===== src/rtl/lzc_pkg.sv =====
// rtl/lzc_pkg.sv - shared widths, helper functions and stage-1 result type for lzc_pipe
package lzc_pkg;

    localparam int DEF_WIDTH = 128;
    localparam int DEF_CHUNK = 16;
    localparam int NCH       = DEF_WIDTH / DEF_CHUNK;

    // Local-count field width in the stored chunk result; covers CHUNK up to 256.
    localparam int LCW_MAX = 8;

    function automatic int lzc_clog2(input int n);
        int r = 0;
        while ((1 << r) < n) r = r + 1;
        return r;
    endfunction

    // Count width able to hold 0..w inclusive (w = all-zero word).
    function automatic int lzc_cw(input int w);
        return lzc_clog2(w + 1);
    endfunction

    // Local leading-zero count width for a w-bit chunk (0..w-1).
    function automatic int lzc_lcw(input int w);
        return lzc_clog2(w);
    endfunction

    typedef struct packed {
        logic               nz;
        logic [LCW_MAX-1:0] cnt;
    } chunk_res_t;

endpackage


===== src/rtl/lzc_pipe_if.sv =====
// rtl/lzc_pipe_if.sv - word/result handshake bundle for lzc_pipe (out_norm under LZC_PIPE_NORM_EN)
interface lzc_pipe_if
    import lzc_pkg::*;
#(
    parameter int WIDTH = 128,
    parameter int TAG_W = 8,
    localparam int CW   = lzc_cw(WIDTH)
);

    logic             in_valid;
    logic             in_ready;
    logic [WIDTH-1:0] in_data;
    logic [TAG_W-1:0] in_tag;
    logic             out_valid;
    logic             out_ready;
    logic [CW-1:0]    out_count;
    logic             out_zero;
    logic [TAG_W-1:0] out_tag;
`ifdef LZC_PIPE_NORM_EN
    logic [WIDTH-1:0] out_norm;
`endif

    modport master (
        output in_valid, in_data, in_tag, out_ready,
        input  in_ready, out_valid, out_count, out_zero, out_tag
`ifdef LZC_PIPE_NORM_EN
        , input out_norm
`endif
    );

    modport slave (
        input  in_valid, in_data, in_tag, out_ready,
        output in_ready, out_valid, out_count, out_zero, out_tag
`ifdef LZC_PIPE_NORM_EN
        , output out_norm
`endif
    );

endinterface


===== src/rtl/lzc_chunk.sv =====
// rtl/lzc_chunk.sv - combinational CHUNK-bit leading-zero counter with nonzero flag
module lzc_chunk
    import lzc_pkg::*;
#(
    parameter int CHUNK = 16,
    localparam int LCW  = lzc_lcw(CHUNK)
) (
    input  logic [CHUNK-1:0] data,
    output logic             nz,
    output logic [LCW-1:0]   count
);

    assign nz = |data;

    // Scan LSB to MSB so the highest set bit is written last and wins; zero chunk reports 0.
    always_comb begin
        count = '0;
        for (int i = 0; i < CHUNK; i++) begin
            if (data[i]) count = LCW'(CHUNK - 1 - i);
        end
    end

endmodule


===== src/rtl/lzc_pipe.sv =====
// rtl/lzc_pipe.sv - two-stage pipelined leading-zero counter; LZC_PIPE_NORM_EN adds out_norm
module lzc_pipe
    import lzc_pkg::*;
#(
    parameter int WIDTH = 128,
    parameter int CHUNK = 16,
    parameter int TAG_W = 8
) (
    input  logic       clk,
    input  logic       rst_n,
    lzc_pipe_if.slave  bus
);

    localparam int N_CH = WIDTH / CHUNK;
    localparam int CW   = lzc_cw(WIDTH);
    localparam int LCW  = lzc_lcw(CHUNK);

    // Chunk 0 is the most significant chunk; packed index g holds chunk g.
    chunk_res_t [N_CH-1:0] c_res;

    logic                  s1_valid;
    chunk_res_t [N_CH-1:0] s1_res;
    logic [TAG_W-1:0]      s1_tag;
`ifdef LZC_PIPE_NORM_EN
    logic [WIDTH-1:0]      s1_data;
    logic [WIDTH-1:0]      s2_norm;
    logic [WIDTH-1:0]      next_norm;
`endif

    logic                  s2_valid;
    logic [CW-1:0]         s2_count;
    logic                  s2_zero;
    logic [TAG_W-1:0]      s2_tag;

    logic                  s2_load;
    logic                  s1_load;
    logic                  in_fire;

    logic                  found;
    logic [CW-1:0]         k_sel;
    logic [CW-1:0]         next_count;

    genvar g;
    generate
        for (g = 0; g < N_CH; g++) begin : g_chunk
            logic           nz;
            logic [LCW-1:0] cnt;

            lzc_chunk #(.CHUNK(CHUNK)) u_chunk (
                .data  (bus.in_data[WIDTH-1-g*CHUNK -: CHUNK]),
                .nz    (nz),
                .count (cnt)
            );

            assign c_res[g].nz  = nz;
            assign c_res[g].cnt = LCW_MAX'(cnt);
        end
    endgenerate

    // A stage refills when it is empty or its contents move on this cycle.
    assign s2_load      = !s2_valid || bus.out_ready;
    assign s1_load      = !s1_valid || s2_load;
    assign in_fire      = bus.in_valid && s1_load;
    assign bus.in_ready = s1_load;

    // Pick the most significant nonzero chunk: scanning upward lets the lowest index win.
    always_comb begin
        found      = 1'b0;
        k_sel      = '0;
        next_count = CW'(WIDTH);
        for (int i = N_CH - 1; i >= 0; i--) begin
            if (s1_res[i].nz) begin
                found = 1'b1;
                k_sel = CW'(i);
            end
        end
        if (found) begin
            next_count = (k_sel << LCW) + CW'(s1_res[k_sel].cnt);
        end
    end

`ifdef LZC_PIPE_NORM_EN
    // Normalise by the final count; an all-zero word stays zero.
    always_comb begin
        next_norm = '0;
        if (found) next_norm = s1_data << next_count;
    end
`endif

    // Stage 1: capture per-chunk flags/counts and the tag on an accepted word.
    always_ff @(posedge clk or negedge rst_n) begin
        if (!rst_n) begin
            s1_valid <= 1'b0;
            s1_res   <= '0;
            s1_tag   <= '0;
`ifdef LZC_PIPE_NORM_EN
            s1_data  <= '0;
`endif
        end else if (s1_load) begin
            s1_valid <= bus.in_valid;
            if (in_fire) begin
                s1_res <= c_res;
                s1_tag <= bus.in_tag;
`ifdef LZC_PIPE_NORM_EN
                s1_data <= bus.in_data;
`endif
            end
        end
    end

    // Stage 2: combine chunk results into the final count; held while stalled.
    always_ff @(posedge clk or negedge rst_n) begin
        if (!rst_n) begin
            s2_valid <= 1'b0;
            s2_count <= '0;
            s2_zero  <= 1'b0;
            s2_tag   <= '0;
`ifdef LZC_PIPE_NORM_EN
            s2_norm  <= '0;
`endif
        end else if (s2_load) begin
            s2_valid <= s1_valid;
            if (s1_valid) begin
                s2_count <= next_count;
                s2_zero  <= !found;
                s2_tag   <= s1_tag;
`ifdef LZC_PIPE_NORM_EN
                s2_norm  <= next_norm;
`endif
            end
        end
    end

    assign bus.out_valid = s2_valid;
    assign bus.out_count = s2_count;
    assign bus.out_zero  = s2_zero;
    assign bus.out_tag   = s2_tag;
`ifdef LZC_PIPE_NORM_EN
    assign bus.out_norm  = s2_norm;
`endif

endmodule


===== src/flat_wrapper.sv =====
// flat-port wrapper written by rule: the top's interface ports become plain ports
module lzc_pipe_flat import lzc_pkg::*;
#(
    parameter int WIDTH = 128,
    parameter int CHUNK = 16,
    parameter int TAG_W = 8
)
  (clk, rst_n, bus_in_valid, bus_in_data, bus_in_tag, bus_out_ready, bus_in_ready, bus_out_valid, bus_out_count, bus_out_zero, bus_out_tag);
  lzc_pipe_if #(.WIDTH(WIDTH), .TAG_W(TAG_W)) bus_i ();
  input  logic clk;
  input  logic rst_n;
  input wire logic [$bits(bus_i.in_valid)-1:0] bus_in_valid;
  input wire logic [$bits(bus_i.in_data)-1:0] bus_in_data;
  input wire logic [$bits(bus_i.in_tag)-1:0] bus_in_tag;
  input wire logic [$bits(bus_i.out_ready)-1:0] bus_out_ready;
  output wire logic [$bits(bus_i.in_ready)-1:0] bus_in_ready;
  output wire logic [$bits(bus_i.out_valid)-1:0] bus_out_valid;
  output wire logic [$bits(bus_i.out_count)-1:0] bus_out_count;
  output wire logic [$bits(bus_i.out_zero)-1:0] bus_out_zero;
  output wire logic [$bits(bus_i.out_tag)-1:0] bus_out_tag;
  assign bus_i.in_valid = bus_in_valid;
  assign bus_i.in_data = bus_in_data;
  assign bus_i.in_tag = bus_in_tag;
  assign bus_i.out_ready = bus_out_ready;
  assign bus_in_ready = bus_i.in_ready;
  assign bus_out_valid = bus_i.out_valid;
  assign bus_out_count = bus_i.out_count;
  assign bus_out_zero = bus_i.out_zero;
  assign bus_out_tag = bus_i.out_tag;
  lzc_pipe #(.WIDTH(WIDTH), .CHUNK(CHUNK), .TAG_W(TAG_W)) u_core (.clk(clk), .rst_n(rst_n), .bus(bus_i));
endmodule

===== config.mk =====
export PLATFORM = ihp-sg13g2
export DESIGN_NAME = lzc_pipe_flat
export DESIGN_NICKNAME = d
export VERILOG_FILES = /design/src/rtl/lzc_pkg.sv /design/src/rtl/lzc_pipe_if.sv /design/src/rtl/lzc_chunk.sv /design/src/rtl/lzc_pipe.sv /design/src/flat_wrapper.sv
export SDC_FILE = /design/constraint.sdc
export NUM_CORES = 1
export LEC_CHECK = 0
export BUFFER_PORTS_ARGS = -buffer_cell sg13g2_buf_2
export CORE_MARGIN = 22
export CORE_UTILIZATION = 49
export DETAILED_ROUTE_END_ITERATION = 16
export PLACE_DENSITY = 0.81
export SLEW_MARGIN = 20
export SYNTH_ARGS = -nofsm -noshare
export SYNTH_HDL_FRONTEND = slang
export SYNTH_HIERARCHICAL = 1
export SYNTH_SLANG_ARGS = --single-unit

===== constraint.sdc =====
create_clock -name clk -period 1.5 [get_ports clk]
set_clock_uncertainty 0.2 [all_clocks]
set_input_delay 0.3 -clock clk [delete_from_list [all_inputs] [get_ports clk]]
set_output_delay 0.3 -clock clk [all_outputs]
set_load 0.02 [all_outputs]

==> results of run 1 <==
==> synth_stat cells (all sizes together) <==
master / number
nor2: 45
a221oi: 1
or2: 17
o21ai: 63
buf: 9
nor4: 33
and2: 16
mux2: 64
inv: 26
dfrbpq: 66
a21oi: 22
nand2: 31
mux4: 4
a22oi: 6
nand3b: 9
nand3: 8
nand2b: 5
a21o: 1
nor2b: 41
or3: 2
nor3: 10
==> layout by cell type (no fill, tap or decap), types with 21 or more instances in the layout <==
cell type    n
a21oi_1     22
buf_2      160
dfrbpq_1    66
inv_1       40
mux2_1      64
nand2_1     31
nor2_1      21
nor2_2      24
nor2b_1     33
o21ai_1     63
==> how the worst max path moves through the flow <==
stage / endpoint
global placement: u_core/bus.out_tag[4]
floorplan: u_core/s1_res[10]
global route: u_core/bus.out_count[3]
detailed placement: u_core/bus.out_tag[6]
finish: u_core/bus.out_count[3]
CTS: u_core/bus.out_count[3]
==> critical path: cells and delay by family, from the launching register on <==
kind	cells	cell delay, ps
buf+inv	2	220
compound gates	2	160
flops	1	230
simple gates	2	360
mux	1	140
==> flip-flops by register name (all words and copies together), names as in the netlist <==
| signal | count |
|---|---|
| u_core/bus.out_count | 8 |
| u_core/s1_res | 40 |
| u_core/s1_valid | 1 |
| u_core/s1_tag | 8 |
| u_core/bus.out_valid | 1 |
| u_core/bus.out_tag | 8 |
==> per-stage QoR <==
stage	util, %	instances	hold WS, ps	instance area, sq um	setup slack (ps)
after global routing	63.8	693	9.30	10100	6.04
after detailed placement	59.8	652	81.4	9450	17.6
after global placement	59.8	652	73.7	9450	79.6
after CTS	63.8	693	11.4	10100	67.9
final	63.8	693	24.5	10100	71.9
after floorplan	-	479	73.5	7910	95.3
==> final cells by class <==
type / instances / area share (%)
multi-input cells: 378 / 43.9
clock inverters: 14 / 0.756
repair buffers: 192 / 18.0
flip-flops and latches: 66 / 32.1
clock buffers: 17 / 3.89
inverters: 26 / 1.40
==> layer usage <==
layer   global-route usage [%]  routed length (microns)
Metal2                    21.1                     9820
Metal3                    11.8                     7140
Metal4                       0                      441
Metal5                       0                        0
==> power groups by stage <==
| stage | Sequential, mW | Combinational (mW) | Clock, mW |
|---|---|---|---|
| detailed placement | 2.66 | 0.684 | 0 |
| global placement | 2.65 | 0.660 | 0 |
| finish | 2.63 | 0.706 | 1.33 |
| CTS | 2.64 | 0.702 | 1.34 |
| floorplan | 2.67 | 0.313 | 0 |
| global route | 2.65 | 0.764 | 1.41 |
==> kinds of logic after synthesis <==
group	Yosys count	synth area share (%)
compound gates	93	10.9
buf+inv	35	3.23
simple gates	217	28.4
mux	68	16.6
flops	66	40.9
==> timing repair <==
item                                   4_1_cts  5_1_grt
hold buffers                                10        0
endpoints found under the hold margin       11        0
resized for setup                            0        0
==> flow_metrics.tcl, run 1 <==
set metrics [dict create \
    clk_latency_ps 330 \
    synth_seq_cells 66 \
    max_freq_mhz 700 \
    max_cap_viol_count 0 \
    crit_path_start "u_core/s1_res[35]" \
    yosys.area.top_type "dfrbpq_1" \
    grt_max_degree 17 \
    cts_setup_buffers 0 \
    min_path_cells 3 \
    antenna_left 0 \
    synth.area.top_cells "dfrbpq_1 41%, mux2_1 15%, o21ai_1 7.2%" \
    syn-mean-instance-area_sq_um 16.5 \
    p_leak_nw 431 \
    io_pins 159 \
    worstPathMaxFanout 8 \
    r2r_slack_ps 70 \
    cts_made_buffers 17 \
    wl_microns 17400 \
    finalHoldViolCount 0 \
    area_delta_synth_final_pct 27.4 \
    slew_viol_final 0 \
    initialDrtViolationCount 176 \
    start_kind "flip-flop" \
    diodes 0 \
    ys_seq_area_share_pct 40.9 \
    rsz0062_at_grt "false" \
    final_nets 821 \
    tapCellCount 0 \
    min_to "u_core/bus.out_valid" \
    arrival_ps 1430 \
    period_minus_slack_ps 1430 \
    crit_required_ps 1500 \
    cpPeakStageDelay_ps 230 \
    wl_per_cell_microns 25.1 \
    die_area_sq_um 29300 \
    vdd_ir_drop_max_mv 13.4 \
    synthCells 479 \
    cts_buffer_depth 2 \
    crit-reg2reg-launch "u_core/s1_res[35]" \
    switching_share_pct 19.3 \
    chipHeight_microns 171 \
    drive_gt1_share_pct 33.5 \
    timing.rr.end "u_core/bus.out_count[3]" \
    totalNegativeSetupSlack_ps 0 \
    internal-power_mw 3.77 \
    worst-setup-path-type "flip-flop to flip-flop" \
    slew_headroom_pct 87.8 \
    dp_hpwl_microns 14800 \
    grt_pass1_vias 4266 \
    start_util_pct 50.0 \
    p_seq_share_pct 56.5 \
    power_density_nw_per_um2 463 \
    fin_crit_sh_pct 95.2 \
    cts_root_buffer "buf_4" \
    reg2reg_depth 7 \
    hp-start "bus_out_ready" \
    htreeDepth 4 \
    violations "fanout limit" \
    cp_slowest_cell "dfrbpq_1" \
    hold_path.class "input port to flip-flop" \
    vias 4068 \
    total_power_mw 4.66 \
    die_w_microns 171 \
    syn_area_sq_um 7910 \
    synth.distinct_cells 29 \
    portBuffers 158 \
    endpoint_kind "flip-flop" \
    drc 0 \
    net-switching-power_mw 0.898 \
    grt_pass1_wl_microns 26700 \
    setup_viol 0 \
    grt_usage_pct 7.94 \
    ys_warn_count 12 \
    cp_cell_sequence "inv_1 > nor3_1 > or3_1 > buf_1 > mux4_1 > a22oi_1 > o21ai_1" \
    worst_slew_pin_slew_ps 306 \
    clock_power_share_pct 28.4 \
    syn_nets 619 \
    final.fill_count 781 \
    comb_power_share_pct 15.1 \
    seqCellArea_sq_um 3230 \
    gp_congestion 0.569 \
    core_sq_um 15800 \
    cts.sinks 66 \
    antenna_found_initial 0 \
    drv_fanout 1 \
    first_pass_iters 4 \
    cts.clk_slew.worst_paths_ps 30 \
    vias_per_cell 5.87 \
    synth_top_area_share_pct 40.9 \
    status "finished, violations left" \
    grt-ovfl-total 0 \
    cts_tree "built" \
    multi_input_area_sq_um 4420 \
    rows 33 \
]
Note: power is estimated with default switching activity, not from simulation.
==> run 2, diff against run 1 <==
Settings changed: HOLD_SLACK_MARGIN set to 0.05.
==> run 2 against run 1 <==
- the flow still finishes with violations (fanout limit)
- sequential share of layout area is 0.10 points lower
- clock power hardly changed
- final cell count rose by 0.29%
- largest power group unchanged
- combinational power is 0.7% higher
- setup slack improved by 0.61 ps
- hold slack improved by 61 ps
- die area did not move
- highest routed layer unchanged
==> flow_metrics.tcl, run 2 (synthesized netlist as in run 1, its figures left out) <==
set metrics [dict create \
    worst-setup-path-type "flip-flop to flip-flop" \
    p_leak_nw 430 \
    vias 4075 \
    final_nets 823 \
    io_pins 159 \
    htreeDepth 4 \
    cts.clk_slew.worst_paths_ps 30 \
    antenna_left 0 \
    endpoint_kind "flip-flop" \
    fin_crit_sh_pct 95.2 \
    drc 0 \
    grt_pass1_wl_microns 26800 \
    grt_max_degree 17 \
    area_delta_synth_final_pct 27.8 \
    wl_per_cell_microns 25.1 \
    cts_buffer_depth 2 \
    hold_path.class "input port to flip-flop" \
    status "finished, violations left" \
    wl_microns 17400 \
    worst_slew_pin_slew_ps 308 \
    crit_required_ps 1500 \
    tapCellCount 0 \
    grt_pass1_vias 4277 \
    max_cap_viol_count 0 \
    portBuffers 158 \
    initialDrtViolationCount 170 \
    internal-power_mw 3.77 \
    die_w_microns 171 \
    grt_usage_pct 7.95 \
    cts_root_buffer "buf_4" \
    start_util_pct 50.0 \
    p_seq_share_pct 56.4 \
    setup_ws_ps 72.5 \
    drive_gt1_share_pct 33.4 \
    drv_fanout 1 \
    totalNegativeSetupSlack_ps 0 \
    slew_headroom_pct 87.7 \
    start_kind "flip-flop" \
    layoutNonFillerInstCount 695 \
    ctsResizeCount 0 \
    rsz0062_at_grt "false" \
    final_common_cell "buf_2" \
    max_freq_mhz 701 \
    violations "fanout limit" \
    period_minus_slack_ps 1430 \
    diodes 0 \
    net-switching-power_mw 0.902 \
    switching_share_pct 19.3 \
    largest_register_ffs 40 \
    cts.sinks 66 \
    final.fill_count 779 \
    cts_tree "built" \
    chipHeight_microns 171 \
    antenna_found_initial 0 \
    worstPathMaxFanout 8 \
    cts_made_buffers 17 \
    finalHoldViolCount 0 \
    rows 33 \
    clk_latency_ps 330 \
    post-place-ws_ps 17.6 \
    arrival_ps 1430 \
    whs_ps 85.6 \
    layout_common_cells "160 x buf_2, 66 x dfrbpq_1, 64 x mux2_1" \
    regMostFlops "u_core/s1_res" \
    vdd_ir_drop_max_mv 13.4 \
    dp_hpwl_microns 14800 \
    core_sq_um 15800 \
    cts_setup_buffers 0 \
    dp_cells 652 \
    clock_power_share_pct 28.4 \
    slew_viol_final 0 \
    vias_per_cell 5.86 \
    first_pass_iters 4 \
    fin_util_pct 64.0 \
    grt-ovfl-total 0 \
    die_area_sq_um 29300 \
    setup_viol 0 \
    comb_power_share_pct 15.2 \
    power_density_nw_per_um2 462 \
    gp_congestion 0.569 \
]
## run 2: cell type report
cell class / instances / area, sq um / share of cell area [%]
Multi-Input combinational cell: 378 / 4420 / 43.7
Sequential cell: 66 / 3230 / 32.0
Timing Repair Buffer: 194 / 1850 / 18.3
Clock buffer: 17 / 392 / 3.88
Inverter: 26 / 142 / 1.40
Clock inverter: 14 / 76.2 / 0.754
## run 2: power groups by stage
stage / Combinational (mW) / Sequential [mW] / Clock, mW
after floorplan: 0.313 / 2.67 / 0
after global placement: 0.660 / 2.65 / 0
after detailed placement: 0.684 / 2.66 / 0
after CTS: 0.707 / 2.64 / 1.34
after global routing: 0.769 / 2.65 / 1.41
final: 0.711 / 2.63 / 1.33
## run 2: what timing repair did
action	CTS	global route
hold endpoints to repair	12	0
setup endpoints to repair	0	0
hold buffers	12	0
## run 2: per-stage QoR
step,power [mW],instance area [sq um]
final,4.67,10100
after floorplan,2.99,7910
after global routing,4.83,10100
after global placement,3.31,9450
after CTS,4.68,10100
after detailed placement,3.34,9450
## run 2: metal layers
layer,vias to the layer above,track usage (%),wire length (microns)
Metal3,91,11.8,7180
Metal1,2181,-,-
Metal2,1803,21.1,9850
Metal5,-,0,0
Metal4,0,0,401
## run 2: final timing paths
kind | startpoint | endpoint | slack [ps] | depth (start not counted)
max reg2reg | u_core/s1_res[44] | u_core/bus.out_count[3] | 70 | 7
max in group asynchronous | rst_n | u_core/s1_res[37] | 330 | 4
max | u_core/s1_res[44] | u_core/bus.out_count[3] | 70 | 7
min | bus_in_data[47] | u_core/s1_res[47] | 90 | 4
min in group asynchronous | rst_n | u_core/bus.out_tag[3] | 340 | 2
min reg2reg | u_core/bus.out_count[6] | u_core/bus.out_count[6] | 90 | 2
## run 2: critical path, stage by stage (launching register included)
cell and delay [ps]:
dfrbpq_1 220, or3_1 160, a21oi_1 60, or3_1 220, buf_1 140, mux4_1 140, a22oi_1 100, o21ai_1 60
==> run 3, diff against run 2 <==
Settings changed: SETUP_SLACK_MARGIN set to 0.4.
==> run 3 against run 2 <==
- the run still ends with fanout limit unresolved
- final area up 11%
- sequential power grew 2%
- non-clock buffer count rose by 60
- flip-flop and latch count stayed put
- final cell count increased by 8.6%
- maximum frequency decreased by 1.8%
- critical path depth rose by 1
- via count increased by 9.2%
- setup slack got worse by 26 ps
- register-to-register slack got worse by 30 ps
- combinational power grew 38%
- routed wire length up 16%
- largest power group unchanged
==> flow_metrics.tcl, run 3 (synthesized netlist as in run 1, its figures left out) <==
set metrics [dict create \
    rsz0062_at_grt "true" \
    wl_microns 20200 \
    grt_pass1_vias 4383 \
    vdd_ir_drop_max_mv 16.7 \
    chipHeight_microns 171 \
    finalHoldViolCount 0 \
    cts_made_buffers 17 \
    start_util_pct 50.0 \
    antenna_left 0 \
    fin_crit_sh_pct 96.9 \
    vias_per_cell 5.89 \
    cts_tree "built" \
    initialDrtViolationCount 245 \
    vias 4448 \
    dp_hpwl_microns 14700 \
    antenna_found_initial 0 \
    drv_fanout 1 \
    die_area_sq_um 29300 \
    diodes 0 \
    clk_latency_ps 330 \
    setup_viol 0 \
    first_pass_iters 4 \
    grt_pass1_wl_microns 28900 \
    slew_headroom_pct 90.3 \
    seqCellArea_sq_um 3280 \
    cp_slowest_cell "dfrbpq_2" \
    max_freq_mhz 688 \
    slew_viol_final 0 \
    wl_per_cell_microns 26.7 \
    cp_cell_sequence "nand2b_1 > buf_1 > a221oi_1 > buf_2 > mux2_1 > a21oi_2 > o21ai_1 > a22oi_1" \
    die_w_microns 171 \
    layout_common_cells "151 x buf_2, 64 x mux2_1, 63 x o21ai_1" \
    cts.sinks 66 \
    cts.clk_slew.worst_paths_ps 30 \
    p_leak_nw 393 \
    worst-setup-path-type "flip-flop to flip-flop" \
    final.fill_count 655 \
    crit_required_ps 1500 \
    core_sq_um 15800 \
    cts_buffer_depth 2 \
    period_minus_slack_ps 1450 \
    hold_path.class "input port to flip-flop" \
    regMostFlops "u_core/s1_res" \
    drive_gt1_share_pct 38.0 \
    final_common_cell "buf_2" \
    io_pins 159 \
    htreeDepth 4 \
    dp_cells 654 \
    largest_register_ffs 40 \
    grt_max_degree 17 \
    layoutNonFillerInstCount 755 \
    totalNegativeSetupSlack_ps 0 \
    worstPathMaxFanout 3 \
    max_cap_viol_count 0 \
    rows 33 \
    endpoint_kind "flip-flop" \
    worst_slew_pin_slew_ps 244 \
    critPathTopFamily "compound AO/OA/AOI/OAI gates" \
    cts_root_buffer "buf_4" \
    area_delta_synth_final_pct 42.4 \
    arrival_ps 1450 \
    violations "fanout limit" \
    cp_num_buf_inv 2 \
    power_density_nw_per_um2 444 \
    grt_usage_pct 8.69 \
    tapCellCount 0 \
    grt-ovfl-total 0 \
    cpPeakStageDelay_ps 190 \
    gp_congestion 0.569 \
    status "finished, violations left" \
    drc 0 \
    multi_input_area_sq_um 4450 \
    portBuffers 158 \
    final_nets 883 \
    start_kind "flip-flop" \
]
## run 3: cell count changes in the layout (fill, tap and decap cells not counted), moves of 3 or more
cell,delta
a21oi_1,-3
a21oi_2,+3
buf_1,+39
buf_16,+6
buf_2,-9
buf_4,-3
buf_8,+29
dfrbpq_1,-24
dfrbpq_2,+24
## run 3: path summary, 6_finish.rpt
path / startpoint / endpoint / slack (ps) / depth (start not counted)
max in group asynchronous: rst_n / u_core/s1_res[21] / 640 / 2
hold reg to reg: u_core/s1_res[65] / u_core/s1_res[65] / 120 / 1
setup / recovery: u_core/s1_res[62] / u_core/bus.out_count[0] / 50 / 8
setup reg to reg: u_core/s1_res[62] / u_core/bus.out_count[0] / 50 / 8
hold / removal: bus_in_data[79] / u_core/s1_res[29] / 80 / 4
min in group asynchronous: rst_n / u_core/bus.out_count[4] / 90 / 2
## run 3: cell type report
class / instances / share of cell area (%)
flip-flops and latches: 66 / 29.1
repair buffers: 254 / 26.0
clock buffers: 17 / 3.48
clock inverters: 14 / 0.677
multi-input cells: 378 / 39.5
inverters: 26 / 1.27
## run 3: per-stage QoR
| stage | power [mW] | cell area [sq um] | setup slack (ps) | util (%) | hold slack, ps |
|---|---|---|---|---|---|
| after CTS | 4.90 | 10900 | 171 | 68.8 | -9.66 |
| after detailed placement | 3.35 | 9520 | 103 | 60.2 | 87.5 |
| after global placement | 3.33 | 9520 | 166 | 60.2 | 78.0 |
| final | 5.01 | 11300 | 46.4 | 71.3 | 77.3 |
| after floorplan | 3.01 | 8010 | 208 | - | 83.2 |
| after global routing | 5.16 | 11300 | 12.0 | 71.3 | 61.0 |
## run 3: what timing repair did
item,in CTS,in global routing
setup endpoints to repair,71,83
hold buffers,10,0
pin swaps,9,9
endpoints found under the hold margin,12,0
setup buffers,41,19
resized for setup,54,26
## run 3: worst min-delay path: cells and delay by family
| kind | cells | cell delay [ps] |
|---|---|---|
| simple gates | 2 | 110 |
| mux | 1 | 100 |
| buf+inv | 1 | 70 |
## run 3: per-layer routing
metal / part of all wire, % / wire length, microns / global-route usage (%) / vias up
Metal5: 0 / 0 / 0 / -
Metal4: 4.2 / 840 / 0.0470 / 2
Metal3: 38 / 7630 / 12.5 / 150
Metal2: 58 / 11700 / 23.6 / 1997
Metal1: - / - / - / 2299
## run 3: report_power, final
part           switching [mW]  total (mW)  internal [mW]
Sequential             0.0888        2.67           2.58
Combinational           0.394       0.980          0.586
Clock                   0.521        1.35          0.831
